<file path="src/rtl/mem_xbar_arbiter_if.sv">
// Core-side request/response bundle for mem_xbar_arbiter.
// Port i of every packed vector occupies slice i (e.g. addr[i*AddrWidth +: AddrWidth]).
//   master: req/we/be/addr/wdata out, gnt/rvalid/rdata/err in
//   slave : the arbiter's view (directions reversed)
interface mem_xbar_arbiter_if #(
  parameter int unsigned NumPorts  = 2,
  parameter int unsigned AddrWidth = 32,
  parameter int unsigned DataWidth = 32
);
  localparam int unsigned BeWidth = DataWidth / 8;

  logic [NumPorts-1:0]           req;
  logic [NumPorts-1:0]           we;
  logic [NumPorts*BeWidth-1:0]   be;
  logic [NumPorts*AddrWidth-1:0] addr;
  logic [NumPorts*DataWidth-1:0] wdata;
  logic [NumPorts-1:0]           gnt;
  logic [NumPorts-1:0]           rvalid;
  logic [DataWidth-1:0]          rdata;
  logic [NumPorts-1:0]           err;

  modport master (
    output req, we, be, addr, wdata,
    input  gnt, rvalid, rdata, err
  );

  modport slave (
    input  req, we, be, addr, wdata,
    output gnt, rvalid, rdata, err
  );
endinterface

</file>
<file path="src/rtl/mem_xbar_arbiter.sv">
// N-port req/gnt/rvalid arbiter in front of a single-port RAM.
// Ports:
//   clk, reset       clock, synchronous active-low reset
//   bus (slave)      per-port req/we/be/addr/wdata in; gnt/rvalid/err per port, shared rdata out
//   mem_*_o          RAM request channel (word address, MW bits)
//   mem_rvalid_i/mem_rdata_i  RAM response, exactly one cycle after mem_req_o
// Grants are combinational; out-of-range accesses are granted, never reach
// the RAM, and answer with err one cycle later.
module mem_xbar_arbiter #(
  parameter int unsigned          NumPorts  = 2,
  parameter int unsigned          AddrWidth = 32,
  parameter int unsigned          DataWidth = 32,
  parameter int unsigned          Depth     = 16384,
  parameter logic [AddrWidth-1:0] BaseAddr  = '0,
  parameter int unsigned          ArbMode   = 0
) (
  input  logic                           clk,
  input  logic                           reset,
  mem_xbar_arbiter_if.slave              bus,
  output logic                           mem_req_o,
  output logic                           mem_we_o,
  output logic [DataWidth/8-1:0]         mem_be_o,
  output logic [$clog2(Depth)-1:0]       mem_addr_o,
  output logic [DataWidth-1:0]           mem_wdata_o,
  input  logic                           mem_rvalid_i,
  input  logic [DataWidth-1:0]           mem_rdata_i
);

  localparam int unsigned MW = $clog2(Depth);
  localparam int unsigned BW = DataWidth / 8;
  localparam int unsigned PW = (NumPorts > 1) ? $clog2(NumPorts) : 1;
  localparam logic [AddrWidth:0] Limit = (AddrWidth+1)'(64'(Depth) * 64'd4);

  logic [PW-1:0] rr_q, rr_d;
  logic          resp_valid_q;
  logic [PW-1:0] resp_port_q;
  logic          resp_err_q;

  logic                 any_c;
  logic [PW-1:0]        win_c;
  logic [AddrWidth-1:0] addr_w;
  logic [AddrWidth-1:0] off_c;
  logic                 in_range_c;

  // Winner selection: fixed priority, or round-robin search from rr_q.
  always_comb begin
    any_c = 1'b0;
    win_c = '0;
    if (ArbMode == 0 || NumPorts == 1) begin
      for (int i = NumPorts - 1; i >= 0; i--) begin
        if (bus.req[PW'(i)]) begin
          any_c = 1'b1;
          win_c = PW'(i);
        end
      end
    end else begin
      for (int unsigned off = 0; off < NumPorts; off++) begin
        int unsigned idx;
        idx = 32'(rr_q) + off;
        if (idx >= NumPorts) idx = idx - NumPorts;
        if (!any_c && bus.req[PW'(idx)]) begin
          any_c = 1'b1;
          win_c = PW'(idx);
        end
      end
    end
  end

  // Round-robin pointer advances past the winner; fixed mode keeps it at 0.
  always_comb begin
    rr_d = rr_q;
    if (ArbMode != 0 && NumPorts > 1 && any_c) begin
      rr_d = (win_c == PW'(NumPorts - 1)) ? '0 : PW'(win_c + PW'(1));
    end
  end

  // Winner's request attributes and range check (below-base addresses wrap high).
  always_comb begin
    addr_w      = '0;
    mem_we_o    = 1'b0;
    mem_be_o    = '0;
    mem_wdata_o = '0;
    for (int unsigned i = 0; i < NumPorts; i++) begin
      if (win_c == PW'(i)) begin
        addr_w      = bus.addr[i*AddrWidth +: AddrWidth];
        mem_we_o    = bus.we[i];
        mem_be_o    = bus.be[i*BW +: BW];
        mem_wdata_o = bus.wdata[i*DataWidth +: DataWidth];
      end
    end
    off_c      = addr_w - BaseAddr;
    in_range_c = ({1'b0, off_c} < Limit);
    mem_addr_o = off_c[MW+1:2];
    mem_req_o  = reset && any_c && in_range_c;
  end

  // Grant and response fan-out; only resp_port_q sees rvalid/err.
  always_comb begin
    bus.gnt    = '0;
    bus.rvalid = '0;
    bus.err    = '0;
    bus.rdata  = '0;
    for (int unsigned i = 0; i < NumPorts; i++) begin
      bus.gnt[i] = reset && any_c && (win_c == PW'(i));
      if (resp_valid_q && resp_port_q == PW'(i)) begin
        bus.rvalid[i] = resp_err_q || mem_rvalid_i;
        bus.err[i]    = resp_err_q;
      end
    end
    if (resp_valid_q && !resp_err_q && mem_rvalid_i) bus.rdata = mem_rdata_i;
  end

  // Outstanding-response tracking; reset drops any pending response.
  always_ff @(posedge clk) begin
    if (!reset) begin
      rr_q         <= '0;
      resp_valid_q <= 1'b0;
      resp_port_q  <= '0;
      resp_err_q   <= 1'b0;
    end else begin
      rr_q         <= rr_d;
      resp_valid_q <= any_c;
      if (any_c) begin
        resp_port_q <= win_c;
        resp_err_q  <= !in_range_c;
      end
    end
  end

endmodule

</file>
<file path="src/flat_wrapper.sv">
// flat-port wrapper written by rule: the top's interface ports become plain ports
module mem_xbar_arbiter_flat 
#(
  parameter int unsigned          NumPorts  = 2,
  parameter int unsigned          AddrWidth = 32,
  parameter int unsigned          DataWidth = 32,
  parameter int unsigned          Depth     = 16384,
  parameter logic [AddrWidth-1:0] BaseAddr  = '0,
  parameter int unsigned          ArbMode   = 0
)
  (clk, reset, mem_req_o, mem_we_o, mem_be_o, mem_addr_o, mem_wdata_o, mem_rvalid_i, mem_rdata_i, bus_req, bus_we, bus_be, bus_addr, bus_wdata, bus_gnt, bus_rvalid, bus_rdata, bus_err);
  mem_xbar_arbiter_if #(.NumPorts(NumPorts), .AddrWidth(AddrWidth), .DataWidth(DataWidth)) bus_i ();
  input  logic clk;
  input  logic reset;
  output logic mem_req_o;
  output logic mem_we_o;
  output logic [DataWidth/8-1:0] mem_be_o;
  output logic [$clog2(Depth)-1:0] mem_addr_o;
  output logic [DataWidth-1:0] mem_wdata_o;
  input  logic mem_rvalid_i;
  input  logic [DataWidth-1:0] mem_rdata_i;
  input wire logic [$bits(bus_i.req)-1:0] bus_req;
  input wire logic [$bits(bus_i.we)-1:0] bus_we;
  input wire logic [$bits(bus_i.be)-1:0] bus_be;
  input wire logic [$bits(bus_i.addr)-1:0] bus_addr;
  input wire logic [$bits(bus_i.wdata)-1:0] bus_wdata;
  output wire logic [$bits(bus_i.gnt)-1:0] bus_gnt;
  output wire logic [$bits(bus_i.rvalid)-1:0] bus_rvalid;
  output wire logic [$bits(bus_i.rdata)-1:0] bus_rdata;
  output wire logic [$bits(bus_i.err)-1:0] bus_err;
  assign bus_i.req = bus_req;
  assign bus_i.we = bus_we;
  assign bus_i.be = bus_be;
  assign bus_i.addr = bus_addr;
  assign bus_i.wdata = bus_wdata;
  assign bus_gnt = bus_i.gnt;
  assign bus_rvalid = bus_i.rvalid;
  assign bus_rdata = bus_i.rdata;
  assign bus_err = bus_i.err;
  mem_xbar_arbiter #(.NumPorts(NumPorts), .AddrWidth(AddrWidth), .DataWidth(DataWidth), .Depth(Depth), .BaseAddr(BaseAddr), .ArbMode(ArbMode)) u_core (.clk(clk), .reset(reset), .bus(bus_i), .mem_req_o(mem_req_o), .mem_we_o(mem_we_o), .mem_be_o(mem_be_o), .mem_addr_o(mem_addr_o), .mem_wdata_o(mem_wdata_o), .mem_rvalid_i(mem_rvalid_i), .mem_rdata_i(mem_rdata_i));
endmodule
</file>
<file path="config.mk">
export PLATFORM = asap7
export DESIGN_NAME = mem_xbar_arbiter_flat
export DESIGN_NICKNAME = d
export VERILOG_FILES = /design/src/rtl/mem_xbar_arbiter_if.sv /design/src/rtl/mem_xbar_arbiter.sv /design/src/flat_wrapper.sv
export SDC_FILE = /design/constraint.sdc
export NUM_CORES = 1
export LEC_CHECK = 0
export BUFFER_PORTS_ARGS = -buffer_cell BUFx2_ASAP7_75t_R
export CORE_MARGIN = 1.5
export CORE_UTILIZATION = 20
export CORNER = TC
export DETAILED_ROUTE_END_ITERATION = 6
export GPL_TIMING_DRIVEN = 0
export MAX_ROUTING_LAYER = M5
export PLACE_DENSITY = 0.89
export SETUP_SLACK_MARGIN = 40.0
export SYNTH_ARGS = -nofsm -noshare
export SYNTH_HDL_FRONTEND = slang
export SYNTH_SLANG_ARGS = --single-unit
</file>
<file path="constraint.sdc">
# times in ps, capacitances in fF
create_clock -name clk -period 320 [get_ports clk]
set_input_delay 0 -clock clk [delete_from_list [all_inputs] [get_ports clk]]
set_output_delay 0 -clock clk [all_outputs]
set_load 5 [all_outputs]
</file>
==> impl.org, run 1 <==
** Worst setup path
- Counting cells, the worst reg-to-reg path comes to 3.
- Crit path kind :: register to output port
- The largest individual stage delay along the critical path comes from the cell DFFHQNx1.
- Buf/Inv on CP :: 3
- Largest stage delay, worst path :: 54 ps
- CP Data Arrival Time :: 224 ps
- Counting buffers and inverters, the worst setup path is 5 cells deep.
- Critical path capture point :: bus_rdata[21]
- Crit-path cells :: INVx1 -> AND3x1 -> BUFx3 -> AND2x2 -> BUFx2
- In this run the critical register-to-register path is launched from u_core.resp_err_q$_SDFFE_PN0P_.
- Cell family contributing the most delay on the critical path :: buffers and inverters
- STA classifies the critical path endpoint as an output port.
- In this run the critical register-to-register path is captured at u_core.resp_err_q$_SDFFE_PN0P_.
- Critical Path RT :: 320 ps
- Of all nets on the critical path, the largest fanout is 10.
- In this run the register-to-register setup slack is 185 ps.
- Startpoint of the most critical setup path :: u_core.resp_valid_q$_SDFF_PN0_
- Element type at the critical path start :: register

** Global routing
- Largest net degree at the start of global routing :: 11
- The first global-routing pass estimated 897 um of wire.
- The total overflow left after global routing is 0.
- Vias in the first global route :: 1601
- In the global route stage, overall resource usage came out at 0.0993.

** Synth
- Post-Synthesis Mean Instance Area :: 0.0837 um2
- Post-Synthesis Cell Area :: 9.13 um2
- Of the synthesized area, sequential elements account for 0.0639.
- Synthesized instance count :: 109
- Count of synthesis-stage warnings from yosys :: 1
- After synthesis the netlist holds a flip-flop and latch count of 2.
- Synthesis instantiated 11 different standard cells from the library.

** Die
- Initial core utilization :: 0.210
- Number of I/O pins :: 265
- Row cnt :: 24
- The die is 9.76 um wide.
- From bottom edge to top edge, the die measures 9.76 um.
- After floorplanning, the core was sized to cover 43.4 um2.
- Area of the die :: 95.2 um2

** Layout
- The sequential cells in the finished layout cover a total of 0.583 um2.
- Most frequent cells in the layout :: BUFx2 (197), AND2x2 (34), OR4x1 (5)
- At the end of the flow the core is filled with cells to 0.485.
- The repair_antennas step left the layout with diodes totalling 0.
- P&R area growth vs syn :: 131%
- Ratio of cells with drive above 1 in the final layout :: 0.933
- In the final layout, the multi-input gates occupy 4.13 um2.
- The net count of the finished layout is 431.
- Fill cells in the final layout number 249.
- Leaving out fill and tap cells, the most frequent cell in the layout is BUFx2.
- Count of non-filler cells in the finished layout :: 302

** STA
- For this run, the top clock speed supported by timing is 4470 MHz.
- Setup repair after global routing left no endpoint under its margin.
- Final critical-path share of the clock period :: 0.699
- Clock skew on the completed layout was measured at 0 ps.
- Final critical path time including I/O delays and setup :: 224 ps
- Measured against its own limit, the worst slew margin works out to 0.892.
- Summed over all failing endpoints, the final setup total negative slack is 0 ps.
- The hold violation total from the final report is 0.
- Setup violations remaining at the end of the flow were counted as 0.
- Pins over their slew limit :: 0
- Final Hold Slack :: 10.9 ps
- Tightest Pin Transition :: 34.7 ps

** Clock network
- TritonCTS clock tree :: done
- CTS H-tree depth :: 1
- Clock slew at reported path FFs :: 7 ps
- Post CTS Setup Buffer Count :: 0
- TritonCTS created 3 clock buffers.
- Clock sink count :: 2
- Root Driver :: BUFx2
- For the worst-skew pair, the clock arrives at the later sink with an insertion delay of 33 ps.
- Counting along the longest clock path gives a buffer depth of 2.

** Routing
- For this run, design rule violations remaining after detail routing come to 0.
- Iter 0 DRT Violations :: 1
- Mean routed wirelength per cell :: 2.02 um
- Detail Route Antenna Nets :: 0
- Total routed wirelength :: 611 um
- The first detailed-routing pass ran for 2 iterations.
- Vias :: 1467
- After detailed routing, the number of vias per cell comes to 4.86.

** Worst hold path
- The worst hold path belongs to the class input pin to register.

** Pwr
- Peak supply drop :: 0.781 mV
- Total Power :: 0.0905 mW
- Total power per unit cell area :: 4300 mW/mm2
- Leak Pwr :: 21.7 nW

** Placed design
- Counting tap cells, the placed design contains a total of 297 instances.
- Input and output buffers added on the ports amount to 138.
- Final HPWL DP :: 585 um
- At the end of routability-driven placement, the weighted congestion stood at 0.599.

** Flow run
- Across the run, the number of max-cap violations was 0.

** Run status
- The flow ran to the end, and the final reports show no timing, DRC or antenna violations.
==> how the worst min path moves through the flow <==
stage | from | to | slack, ps | depth (start not counted)
floorplan | reset | u_core.resp_valid_q$_SDFF_PN0_ | 6 | 1
global placement | reset | u_core.resp_valid_q$_SDFF_PN0_ | 27 | 2
detailed placement | reset | u_core.resp_valid_q$_SDFF_PN0_ | 28 | 2
CTS | bus_req[0] | u_core.resp_valid_q$_SDFF_PN0_ | 10 | 3
global route | bus_req[0] | u_core.resp_valid_q$_SDFF_PN0_ | 11 | 3
finish | bus_req[0] | u_core.resp_valid_q$_SDFF_PN0_ | 11 | 3
==> routing by layer <==
metal	vias to the layer above	GRT usage	routed length [um]
M1	567	-	-
M2	603	0.151	233
M3	223	0.103	175
M4	74	0.0759	121
M5	0	0.0577	80
M6	0	-	0
M7	-	-	0
==> what timing repair did <==
action | in CTS | in global routing
gates resized for setup | 0 | 0
endpoints found under the hold margin | 1 | 0
hold buffers | 2 | 0
endpoints found under the setup margin | 0 | 0
==> tightest hold or removal path: stages <==
cell	delay, ps
BUFx2	17
AND2x2	20
BUFx2	17
==> power by group <==
part           switching, mW  internal [mW]  total (mW)
sequential          0.000392        0.00784     0.00824
clock                0.00388        0.00933      0.0132
combinational         0.0369         0.0321      0.0691
==> registers in the layout (all words and copies together), names as in the netlist <==
signal	count
u_core.resp_err_q	1
u_core.resp_valid_q	1
==> logic make-up after synthesis <==
kind of cell,count (synthesis),share of synthesized area
AO/OA/AOI/OAI,3,0.0335
other,1,0.00479
flip-flops,2,0.0639
AND/OR/NAND/NOR,42,0.419
buffers and inverters,61,0.479
==> Yosys cell counts <==
cell / number / area share
NOR3x1: 1 / 0.018
AND2x2: 34 / 0.33
BUFx3: 3 / 0.029
NOR2x1: 1 / 0.0096
INVx1: 4 / 0.019
OR4x1: 5 / 0.056
OA21x2: 3 / 0.034
AND3x1: 1 / 0.0096
BUFx2: 54 / 0.43
TIELOx1: 1 / 0.0048
DFFHQNx1: 2 / 0.064
==> area by class of cell <==
class,count,share of cell area
flip-flops and latches,2,0.0277
multi-input cells,45,0.196
tie cells,3,0.00624
repair buffers,140,0.485
plain buffers,57,0.200
inverters,4,0.00832
clock buffers,3,0.0104
well taps,48,0.0665
==> metrics by stage <==
stage,setup WS (ps),area (um2)
final,96.5,21.0
after global routing,85.0,21.0
after CTS,94.1,21.0
after detailed placement,130,20.7
after global placement,131,20.7
after floorplan,157,9.21
Note: power is estimated with default switching activity, not from simulation.
==> run 2: changes to the inputs <==
--- a/config.mk
+++ b/config.mk
@@ -5,14 +5,15 @@
 export SDC_FILE = /design/constraint.sdc
 export NUM_CORES = 1
 export LEC_CHECK = 0
+export ABC_AREA = 1
 export BUFFER_PORTS_ARGS = -buffer_cell BUFx2_ASAP7_75t_R
 export CORE_MARGIN = 1.5
-export CORE_UTILIZATION = 20
+export CORE_UTILIZATION = 23
 export CORNER = TC
 export DETAILED_ROUTE_END_ITERATION = 6
 export GPL_TIMING_DRIVEN = 0
 export MAX_ROUTING_LAYER = M5
-export PLACE_DENSITY = 0.89
+export PLACE_DENSITY = 0.84
 export SETUP_SLACK_MARGIN = 40.0
 export SYNTH_ARGS = -nofsm -noshare
 export SYNTH_HDL_FRONTEND = slang
==> constraint.sdc (replaced) <==
# times in ps, capacitances in fF
create_clock -name clk -period 210 [get_ports clk]
set_input_delay 0 -clock clk [delete_from_list [all_inputs] [get_ports clk]]
set_output_delay 0 -clock clk [all_outputs]
set_load 5 [all_outputs]
==> run 2 against run 1 <==
Effect of this change: worst hold slack got worse by 2.5 ps; setup slack got worse by 92 ps; via count rose by 4.8%; global-route usage is 1.1 points lower; synthesized area grew 35%; synthesized cell count increased by 9.2%; largest power group unchanged; highest routed layer unchanged.
==> impl.org, run 2 <==
** Placed design
- The number of cells in the design after placement came to 311 (was 297).
- The half-perimeter wire length after placement came to 588 um (was 585 um).
- Placer's final routability congestion estimate :: 0.566 (was 0.599)
- Count of input and output buffers :: 138 (unchanged)
- The pre-CTS worst setup slack came to 32.5 ps (was 130 ps).

** Worst setup path
- The arrival time at the worst endpoint was 206 ps (was 224 ps).
- The start-to-end type of the worst setup path is register to output port (unchanged).
- Critical Path RT :: 210 ps (was 320 ps)
- CP endpoint kind :: output port (unchanged)
- Register-to-register setup slack :: 78 ps (was 185 ps)
- The capture point of the worst reg-to-reg path was u_core.resp_err_q$_SDFFE_PN0P_ (unchanged).
- Maximum fanout along the worst path :: 10 (unchanged)
- Element type at the critical path start :: register (unchanged)
- The startpoint of the lowest-slack register-to-register path was u_core.resp_err_q$_SDFFE_PN0P_ (unchanged).
- The number of cells traversed by the worst register-to-register path came to 3 (unchanged).

** Pwr
- The sequential group share of total power came to 0.081 (was 0.091).
- Internal power :: 0.0868 mW (was 0.0493 mW)
- The total chip power was 0.157 mW (was 0.0905 mW).
- Portion of total power attributed to combinational logic :: 0.791 (was 0.763)
- The power density relative to cell area was 5820 mW/mm2 (was 4300 mW/mm2).
- Leak Pwr :: 35.6 nW (was 21.7 nW)
- The peak supply drop came to 1.10 mV (was 0.781 mV).
- The net switching power came to 0.0698 mW (was 0.0412 mW).
- The clock network fraction of total power is 0.129 (was 0.146).
- The switching power as a share of total power came to 0.446 (was 0.455).

** Routing
- Avg Vias per Cell :: 4.82 (was 4.86)
- The via count of the routed design is 1538 (was 1467).
- DRC errors left :: 0 (unchanged)
- M2 wire length :: 239 um (was 233 um)
- The total routed wirelength came to 655 um (was 611 um).
- Amount of wire on M4 after detailed routing :: 118 um (was 121 um)
- Mean routed wirelength per cell :: 2.05 um (was 2.02 um)
- The starting DRC count in detailed routing is 2 (was 1).
- The post-detailed-route count of antenna-violating nets came to 0 (unchanged).
- 1st-pass router iterations :: 4 (was 2)
- The routed wire length on M3 was 197 um (was 175 um).

** Die
- Initial core utilization :: 0.242 (was 0.210)
- Vert. Die Dim :: 10.3 um (was 9.76 um)
- The core box area is 51.2 um2 (was 43.4 um2).
- Row cnt :: 26 (was 24)
- Area of the die :: 107 um2 (was 95.2 um2)
- Number of I/O pins :: 265 (unchanged)
- Die W :: 10.3 um (was 9.76 um)

** Worst hold path
- Capture endpoint of the worst hold path :: u_core.resp_err_q$_SDFFE_PN0P_ (was u_core.resp_valid_q$_SDFF_PN0_)
- Hold Startpoint :: bus_req[0] (unchanged)
- The path category of the worst min-delay check is input pin to register (unchanged).
- The number of cells on the worst hold path came to 4 (was 3).

** Run status
- Run status :: finished clean (unchanged)

** Synth
- Top_reg_cell synth :: DFFHQNx1 (unchanged)
- Biggest area contributors in the synthesized netlist :: AND2x4 (35%), BUFx2 (32%), BUFx12f (6.4%) (was BUFx2 (43%), AND2x2 (33%), DFFHQNx1 (6.4%))
- Count of synthesis-stage warnings from yosys :: 1 (unchanged)
- Area share of the leading cell type in the synthesized netlist :: 0.354 (was 0.431)
- The count of state elements after synthesis came to 2 (unchanged).
- Async set or reset register ratio after synthesis :: 0 (unchanged)
- Post-Synthesis Mean Instance Area :: 0.104 um2 (was 0.0837 um2)
- The total standard cell area after synthesis is 12.4 um2 (was 9.13 um2).
- The number of distinct standard cells referenced by the synthesized netlist was 16 (was 11).
- The cell taking the most area after synthesis is AND2x4 (was BUFx2).
- Sequential cell area fraction in the yosys report :: 0.0472 (was 0.0639)
- The most used standard cell by instance count after synthesis is BUFx2 (unchanged).
- Synthesized instance count :: 119 (was 109)
- Top cells by count, synth: BUFx2 (54), AND2x4 (30), NOR2x1 (9) (was BUFx2 (54), AND2x2 (34), OR4x1 (5)).

** Layout
- Filler Cells Inserted :: 268 (was 249)
- The post-route non-filler standard cell count is 319 (was 302).
- The post-layout net count was 444 (was 431).
- Registers with the highest flip-flop counts :: u_core.resp_err_q: 1 flops, u_core.resp_valid_q: 1 flops (unchanged)
- The post-route core utilization is 0.526 (was 0.485).
- The share of post-route cells with drive strength above 1 was 0.899 (was 0.933).
- Most frequent cells in the layout: BUFx2 (164), AND2x4 (30), BUFx6f (29) (was BUFx2 (197), AND2x2 (34), OR4x1 (5)).
- The number of diodes added for antenna fixing is 0 (unchanged).
- The post-synthesis to final-layout area growth came to 118% (was 131%).
- The most common cell after layout, fill and taps aside was BUFx2 (unchanged).

** Global routing
- The first-pass GRT wire length was 900 um (was 897 um).
- Vias in the first global route :: 1615 (was 1601)
- The total track usage was 0.0884 (was 0.0993).
- Largest net degree at the start of global routing :: 11 (unchanged)
- The global-route congestion overflow total came to 0 (unchanged).

** STA
- The final number of setup-violating endpoints was 0 (unchanged).
- Minimum setup slack in the final design :: 4.43 ps (was 96.5 ps)
- Final critical-path share of the clock period :: 0.979
- The final count of pins violating max slew was 0 (unchanged).
- The actual transition at the worst max-transition pin was 34.4 ps (was 34.7 ps).
- Peak clock frequency supported by timing :: 4860 MHz
- Clock skew :: 0 ps (unchanged)
- Final hold violations :: 0 (unchanged)
- RSZ-0062 raised after global routing :: true (was false)
- For the finished layout, the period the worst path requires is 206 ps.
- The remaining max-slew budget at the tightest pin was 0.892 (about the same).

** Clock network
- The clock latency on the worst-skew pair was 32 ps (was 33 ps).
- The maximum number of buffers from clock root to sink came to 2 (unchanged).
- The cell chosen for the clock root is BUFx2 (unchanged).
- The number of levels in the clock H-tree was 1 (unchanged).
- The clock input transition at the sequential cells of the worst setup and hold paths was 7 ps (about the same).
- The CTS tree was done (unchanged).
- The number of clock sinks seen by CTS came to 2 (unchanged).
- The TritonCTS buffer count came to 3 (unchanged).

** Flow run
- The number of violations of the max-capacitance limit was 0 (unchanged).
==> run 2: how the worst max path moves through the flow <==
| stage | startpoint | to | slack, ps | cells past startpoint |
|---|---|---|---|---|
| 2_1_floorplan | u_core.resp_valid_q$_SDFF_PN0_ | bus_rdata[10] | 61 | 4 |
| 3_3_place_gp | u_core.resp_valid_q$_SDFF_PN0_ | bus_rdata[15] | 33 | 5 |
| 3_5_place_dp | u_core.resp_valid_q$_SDFF_PN0_ | bus_rdata[25] | 32 | 5 |
| 4_1_cts | u_core.resp_valid_q$_SDFF_PN0_ | bus_rdata[25] | 2 | 5 |
| 5_1_grt | u_core.resp_valid_q$_SDFF_PN0_ | bus_rdata[15] | -2 | 5 |
| 6_report | u_core.resp_valid_q$_SDFF_PN0_ | bus_rdata[15] | 4 | 5 |
==> run 2: area by class of cell <==
| cell class | instances | area (um2) | area share |
|---|---|---|---|
| buffer | 57 | 4.72 | 0.176 |
| clock buffer | 3 | 0.219 | 0.00813 |
| inverter | 5 | 0.248 | 0.00921 |
| multi-input combinational | 54 | 6.77 | 0.251 |
| sequential | 2 | 0.583 | 0.0217 |
| tap | 52 | 1.52 | 0.0563 |
| tie | 3 | 0.131 | 0.00488 |
| timing repair buffer | 143 | 12.7 | 0.473 |
==> run 2: stage by stage <==
step,TNS [ps],cell area (um2),hold WS (ps)
6_report,0,26.9,8.35
4_1_cts,0,25.0,7.05
5_1_grt,-3.76,26.9,8.63
3_3_place_gp,0,24.0,25.8
3_5_place_dp,0,24.0,26.0
2_1_floorplan,0,12.5,6.05
==> run 2: metal layers <==
layer / up-vias / global-route usage / part of all wire
M3: 223 / 0.0921 / 0.30
M2: 637 / 0.129 / 0.36
M6: 0 / - / 0
M1: 595 / - / -
M4: 83 / 0.0618 / 0.18
M7: - / - / 0
M5: 0 / 0.0627 / 0.15
==> run 2: kinds of logic (layout without fill, tap and decap cells) <==
kind of cell,after synthesis,count (layout),share of synthesized area
other,1,3,0.00354
flip-flops,2,2,0.0472
buffers and inverters,62,208,0.402
AND/OR/NAND/NOR,51,51,0.524
AO/OA/AOI/OAI,3,3,0.0236
==> run 2: what timing repair did <==
item / in CTS / in global routing
hold buffers: 2 / 0
resized for setup: 34 / 60
setup buffers: 1 / 2
setup endpoints to repair: 32 / 33
endpoints found under the hold margin: 1 / 0
pin swaps: 0 / 0
==> run 2: power by group through the flow <==
stage	Sequential [mW]	Combinational [mW]	Clock, mW
after detailed placement	0.0129	0.116	0
after floorplan	0.0128	0.0719	0
after global placement	0.0129	0.115	0
final	0.0126	0.124	0.0201
after CTS	0.0127	0.119	0.0206
after global routing	0.0127	0.128	0.0220
==> run 2: worst max-delay path: stages (launching register included) <==
cell and delay, ps:
DFFHQNx1 57, INVx2 14, AND3x4 35, BUFx12f 24, AND2x4 20, BUFx4f 20
==> run 3: changes to the inputs <==
--- a/config.mk
+++ b/config.mk
@@ -7,11 +7,10 @@
 export LEC_CHECK = 0
 export ABC_AREA = 1
 export BUFFER_PORTS_ARGS = -buffer_cell BUFx2_ASAP7_75t_R
-export CORE_MARGIN = 1.5
 export CORE_UTILIZATION = 23
 export CORNER = TC
 export DETAILED_ROUTE_END_ITERATION = 6
-export GPL_TIMING_DRIVEN = 0
+export GPL_TIMING_DRIVEN = 1
 export MAX_ROUTING_LAYER = M5
 export PLACE_DENSITY = 0.84
 export SETUP_SLACK_MARGIN = 40.0
==> run 3 against run 2 <==
Effect of this change: die area down 18%; highest routed layer unchanged; via count down 29%; combinational power fell by 50%; non-clock buffer count is 109 lower; largest cell class unchanged; setup slack better by 5.6 ps; clock skew is the same; largest power group unchanged; clock power hardly changed.
==> impl.org, run 3 (same netlist as run 2, synthesis figures left out) <==
** STA
- The actual transition at the worst max-transition pin came to 46.0 ps (was 34.4 ps).
- The hold violation total from the final report was 0 (unchanged).
- The final worst-path setup slack came to 10.1 ps (was 4.43 ps).
- Final critical-path share of the clock period :: 0.952 (was 0.979)
- The post-route setup TNS is 0 ps (unchanged).
- Final-report setup violation count :: 0 (unchanged)
- Clock skew :: 0 ps (unchanged)
- The final count of pins violating max slew was 0 (unchanged).
- RSZ-0062 raised after global routing: true (unchanged).
- The maximum clock rate came to 5000 MHz (was 4860 MHz).
- Headroom to the max-slew limit :: 0.856 (was 0.892)
- Final critical path time including I/O delays and setup :: 200 ps (was 206 ps)

** Clock network
- The TritonCTS buffer count was 3 (unchanged).
- Clock latency of the later-clocked register in the worst-skew pair :: 33 ps (was 32 ps)
- The number of levels in the clock H-tree is 1 (unchanged).
- TritonCTS clock tree :: done (unchanged)
- The maximum number of buffers from clock root to sink was 2 (unchanged).
- Clock sink count :: 2 (unchanged)
- The cell chosen for the clock root was BUFx2 (unchanged).
- Clock slew at reported path FFs :: 7 ps (about the same)

** Routing
- The starting DRC count in detailed routing was 4 (was 2).
- The total DRC errors in the routed layout came to 0 (unchanged).
- Mean routed wirelength per cell :: 2.19 um (was 2.05 um)
- The post-detailed-route count of antenna-violating nets came to 0 (unchanged).
- The via count of the routed design came to 1087 (was 1538).
- The total routed wirelength is 467 um (was 655 um).
- 1st-pass router iterations :: 2 (was 4)
- Avg Vias per Cell :: 5.10 (was 4.82)

** Global routing
- The global-route congestion overflow total was 0 (unchanged).
- Largest net degree at the start of global routing :: 9 (was 11)
- The first-pass GRT wire length came to 656 um (was 900 um).
- The via count of the first global-routing pass was 1080 (was 1615).
- The total track usage is 0.0814 (was 0.0884).

** Placed design
- Placer's final routability congestion estimate :: 0.542 (was 0.566)
- Number of placed instances with taps included :: 203 (was 311)
- Cell Area, Placed :: 15.6 um2 (was 24.0 um2)
- Count of input and output buffers :: 87 (was 138)
- The half-perimeter wire length after placement came to 383 um (was 588 um).
- Dpl ws :: 11.0 ps (was 32.5 ps)

** Worst setup path
- The type of element launching the critical path was a register (unchanged).
- Crit-path cells :: AND3x4 -> AND2x4 -> BUFx6f (was INVx2 -> AND3x4 -> BUFx12f -> AND2x4 -> BUFx4f)
- The critical path required time came to 210 ps (about the same).
- The arrival time at the worst endpoint came to 200 ps (was 206 ps).
- Largest stage delay, worst path :: 74 ps (was 57 ps)
- The maximum net fanout on the critical path came to 8 (was 10).
- Slowest cell on the critical path :: DFFHQNx2 (was DFFHQNx1)
- The nature of the critical path endpoint is an output port (unchanged).
- Crit path kind :: register to output port (unchanged)
- Cell family contributing the most delay on the critical path :: flip-flops (was buffers and inverters)
- Buf/Inv on CP :: 1 (was 3)

** Layout
- Registers with the highest flip-flop counts: u_core.resp_err_q: 1 flops, u_core.resp_valid_q: 1 flops (unchanged).
- Most frequent cells in the layout: BUFx2 (59), AND2x4 (32), BUFx6f (32) (was BUFx2 (164), AND2x4 (30), BUFx6f (29)).
- Area of all placed cells without fillers :: 19.3 um2 (was 26.9 um2)
- Ratio of cells with drive above 1 in the final layout :: 0.845 (was 0.899)
- Footprint of the multi-input gates :: 7.55 um2 (was 6.77 um2)
- The flip-flop and latch area was 0.598 um2 (was 0.583 um2).
- Core utilization of the finished layout :: 0.377 (was 0.526)
- Most frequent standard cell in the layout excluding fill and tap cells :: BUFx2 (unchanged)
- The post-layout net count is 338 (was 444).
- Filler Cells Inserted :: 228 (was 268)
- P&R area growth vs syn :: 55.9% (was 118%)
- The number of diodes added for antenna fixing came to 0 (unchanged).
- The post-route non-filler standard cell count is 213 (was 319).

** Worst hold path
- Worst min-delay path class :: input pin to output port (was input pin to register)

** Die
- Die W :: 9.33 um (was 10.3 um)
- Area of the die :: 87.1 um2 (was 107 um2)
- Vert. Die Dim :: 9.33 um (was 10.3 um)
- The number of placed I/O pins was 265 (unchanged).
- The core box area came to 51.2 um2 (unchanged).
- Row cnt :: 26 (unchanged)
- The initial core utilization is 0.242 (unchanged).

** Run status
- Run status :: finished clean (unchanged)

** Pwr
- Leak Pwr :: 27.4 nW (was 35.6 nW)
- The power density relative to cell area was 4940 mW/mm2 (was 5820 mW/mm2).
- Peak supply drop :: 0.729 mV (was 1.10 mV)

** Flow run
- The number of violations of the max-capacitance limit is 0 (unchanged).
-- run 3: cell count changes in the layout (fill, tap and decap cells not counted), moves of 2 or more --
cell / change
BUFx12f: -3
AND2x2: -2
AND3x4: +3
BUFx6f: +3
BUFx2: -105
BUFx4f: -3
AND2x4: +2
-- run 3: layout make-up --
| type | instances | area share |
|---|---|---|
| clock buffers | 3 | 0.0113 |
| inverters | 5 | 0.0129 |
| multi-input cells | 57 | 0.392 |
| flip-flops and latches | 2 | 0.0310 |
| well taps | 52 | 0.0787 |
| tie cells | 3 | 0.00681 |
| repair buffers | 91 | 0.467 |
-- run 3: routing by layer --
| layer | routed length (um) | global-route usage | share of wire | vias up |
|---|---|---|---|---|
| M7 | 0 | - | 0 | - |
| M6 | 0 | - | 0 | 0 |
| M5 | 76 | 0.0563 | 0.16 | 0 |
| M4 | 144 | 0.0970 | 0.31 | 117 |
| M3 | 116 | 0.0746 | 0.25 | 138 |
| M2 | 129 | 0.0965 | 0.28 | 443 |
| M1 | - | - | - | 389 |
-- run 3: path summary, 6_finish.rpt --
path | slack (ps) | end | from | cells after the start
min | 0.1 | mem_wdata_o[30] | bus_wdata[30] | 0
min reg2reg | 85 | u_core.resp_err_q$_SDFFE_PN0P_ | u_core.resp_err_q$_SDFFE_PN0P_ | 2
max reg2reg | 79 | u_core.resp_err_q$_SDFFE_PN0P_ | u_core.resp_err_q$_SDFFE_PN0P_ | 2
max | 10 | bus_rdata[2] | u_core.resp_err_q$_SDFFE_PN0P_ | 3
-- run 3: repair_timing --
| item | in CTS | in global routing |
|---|---|---|
| cloned | 3 | 0 |
| setup endpoints to repair | 32 | 33 |
| endpoints found under the hold margin | 1 | 0 |
| gates resized for setup | 102 | 2 |
| setup buffers | 0 | 2 |
| pin swaps | 36 | 4 |
| hold buffers | 2 | 0 |
-- run 3: stage by stage --
stage	hold slack, ps	total power, mW
6_report	0.102	0.0952
5_1_grt	0.0625	0.0985
4_1_cts	0.118	0.0939
3_5_place_dp	0.118	0.0630
3_3_place_gp	0.118	0.0626
2_1_floorplan	6.05	0.0846
-- run 3: worst reg2reg max path, stage by stage (launching register included) --
cell      delay [ps]
DFFHQNx2          74
AO21x1            31
AOI21x1           12
-- run 3: where the power goes --
part           internal (mW)  total [mW]  switching [mW]
registers             0.0121      0.0133         0.00128
clock network         0.0142      0.0203         0.00609
logic                 0.0337      0.0615          0.0279
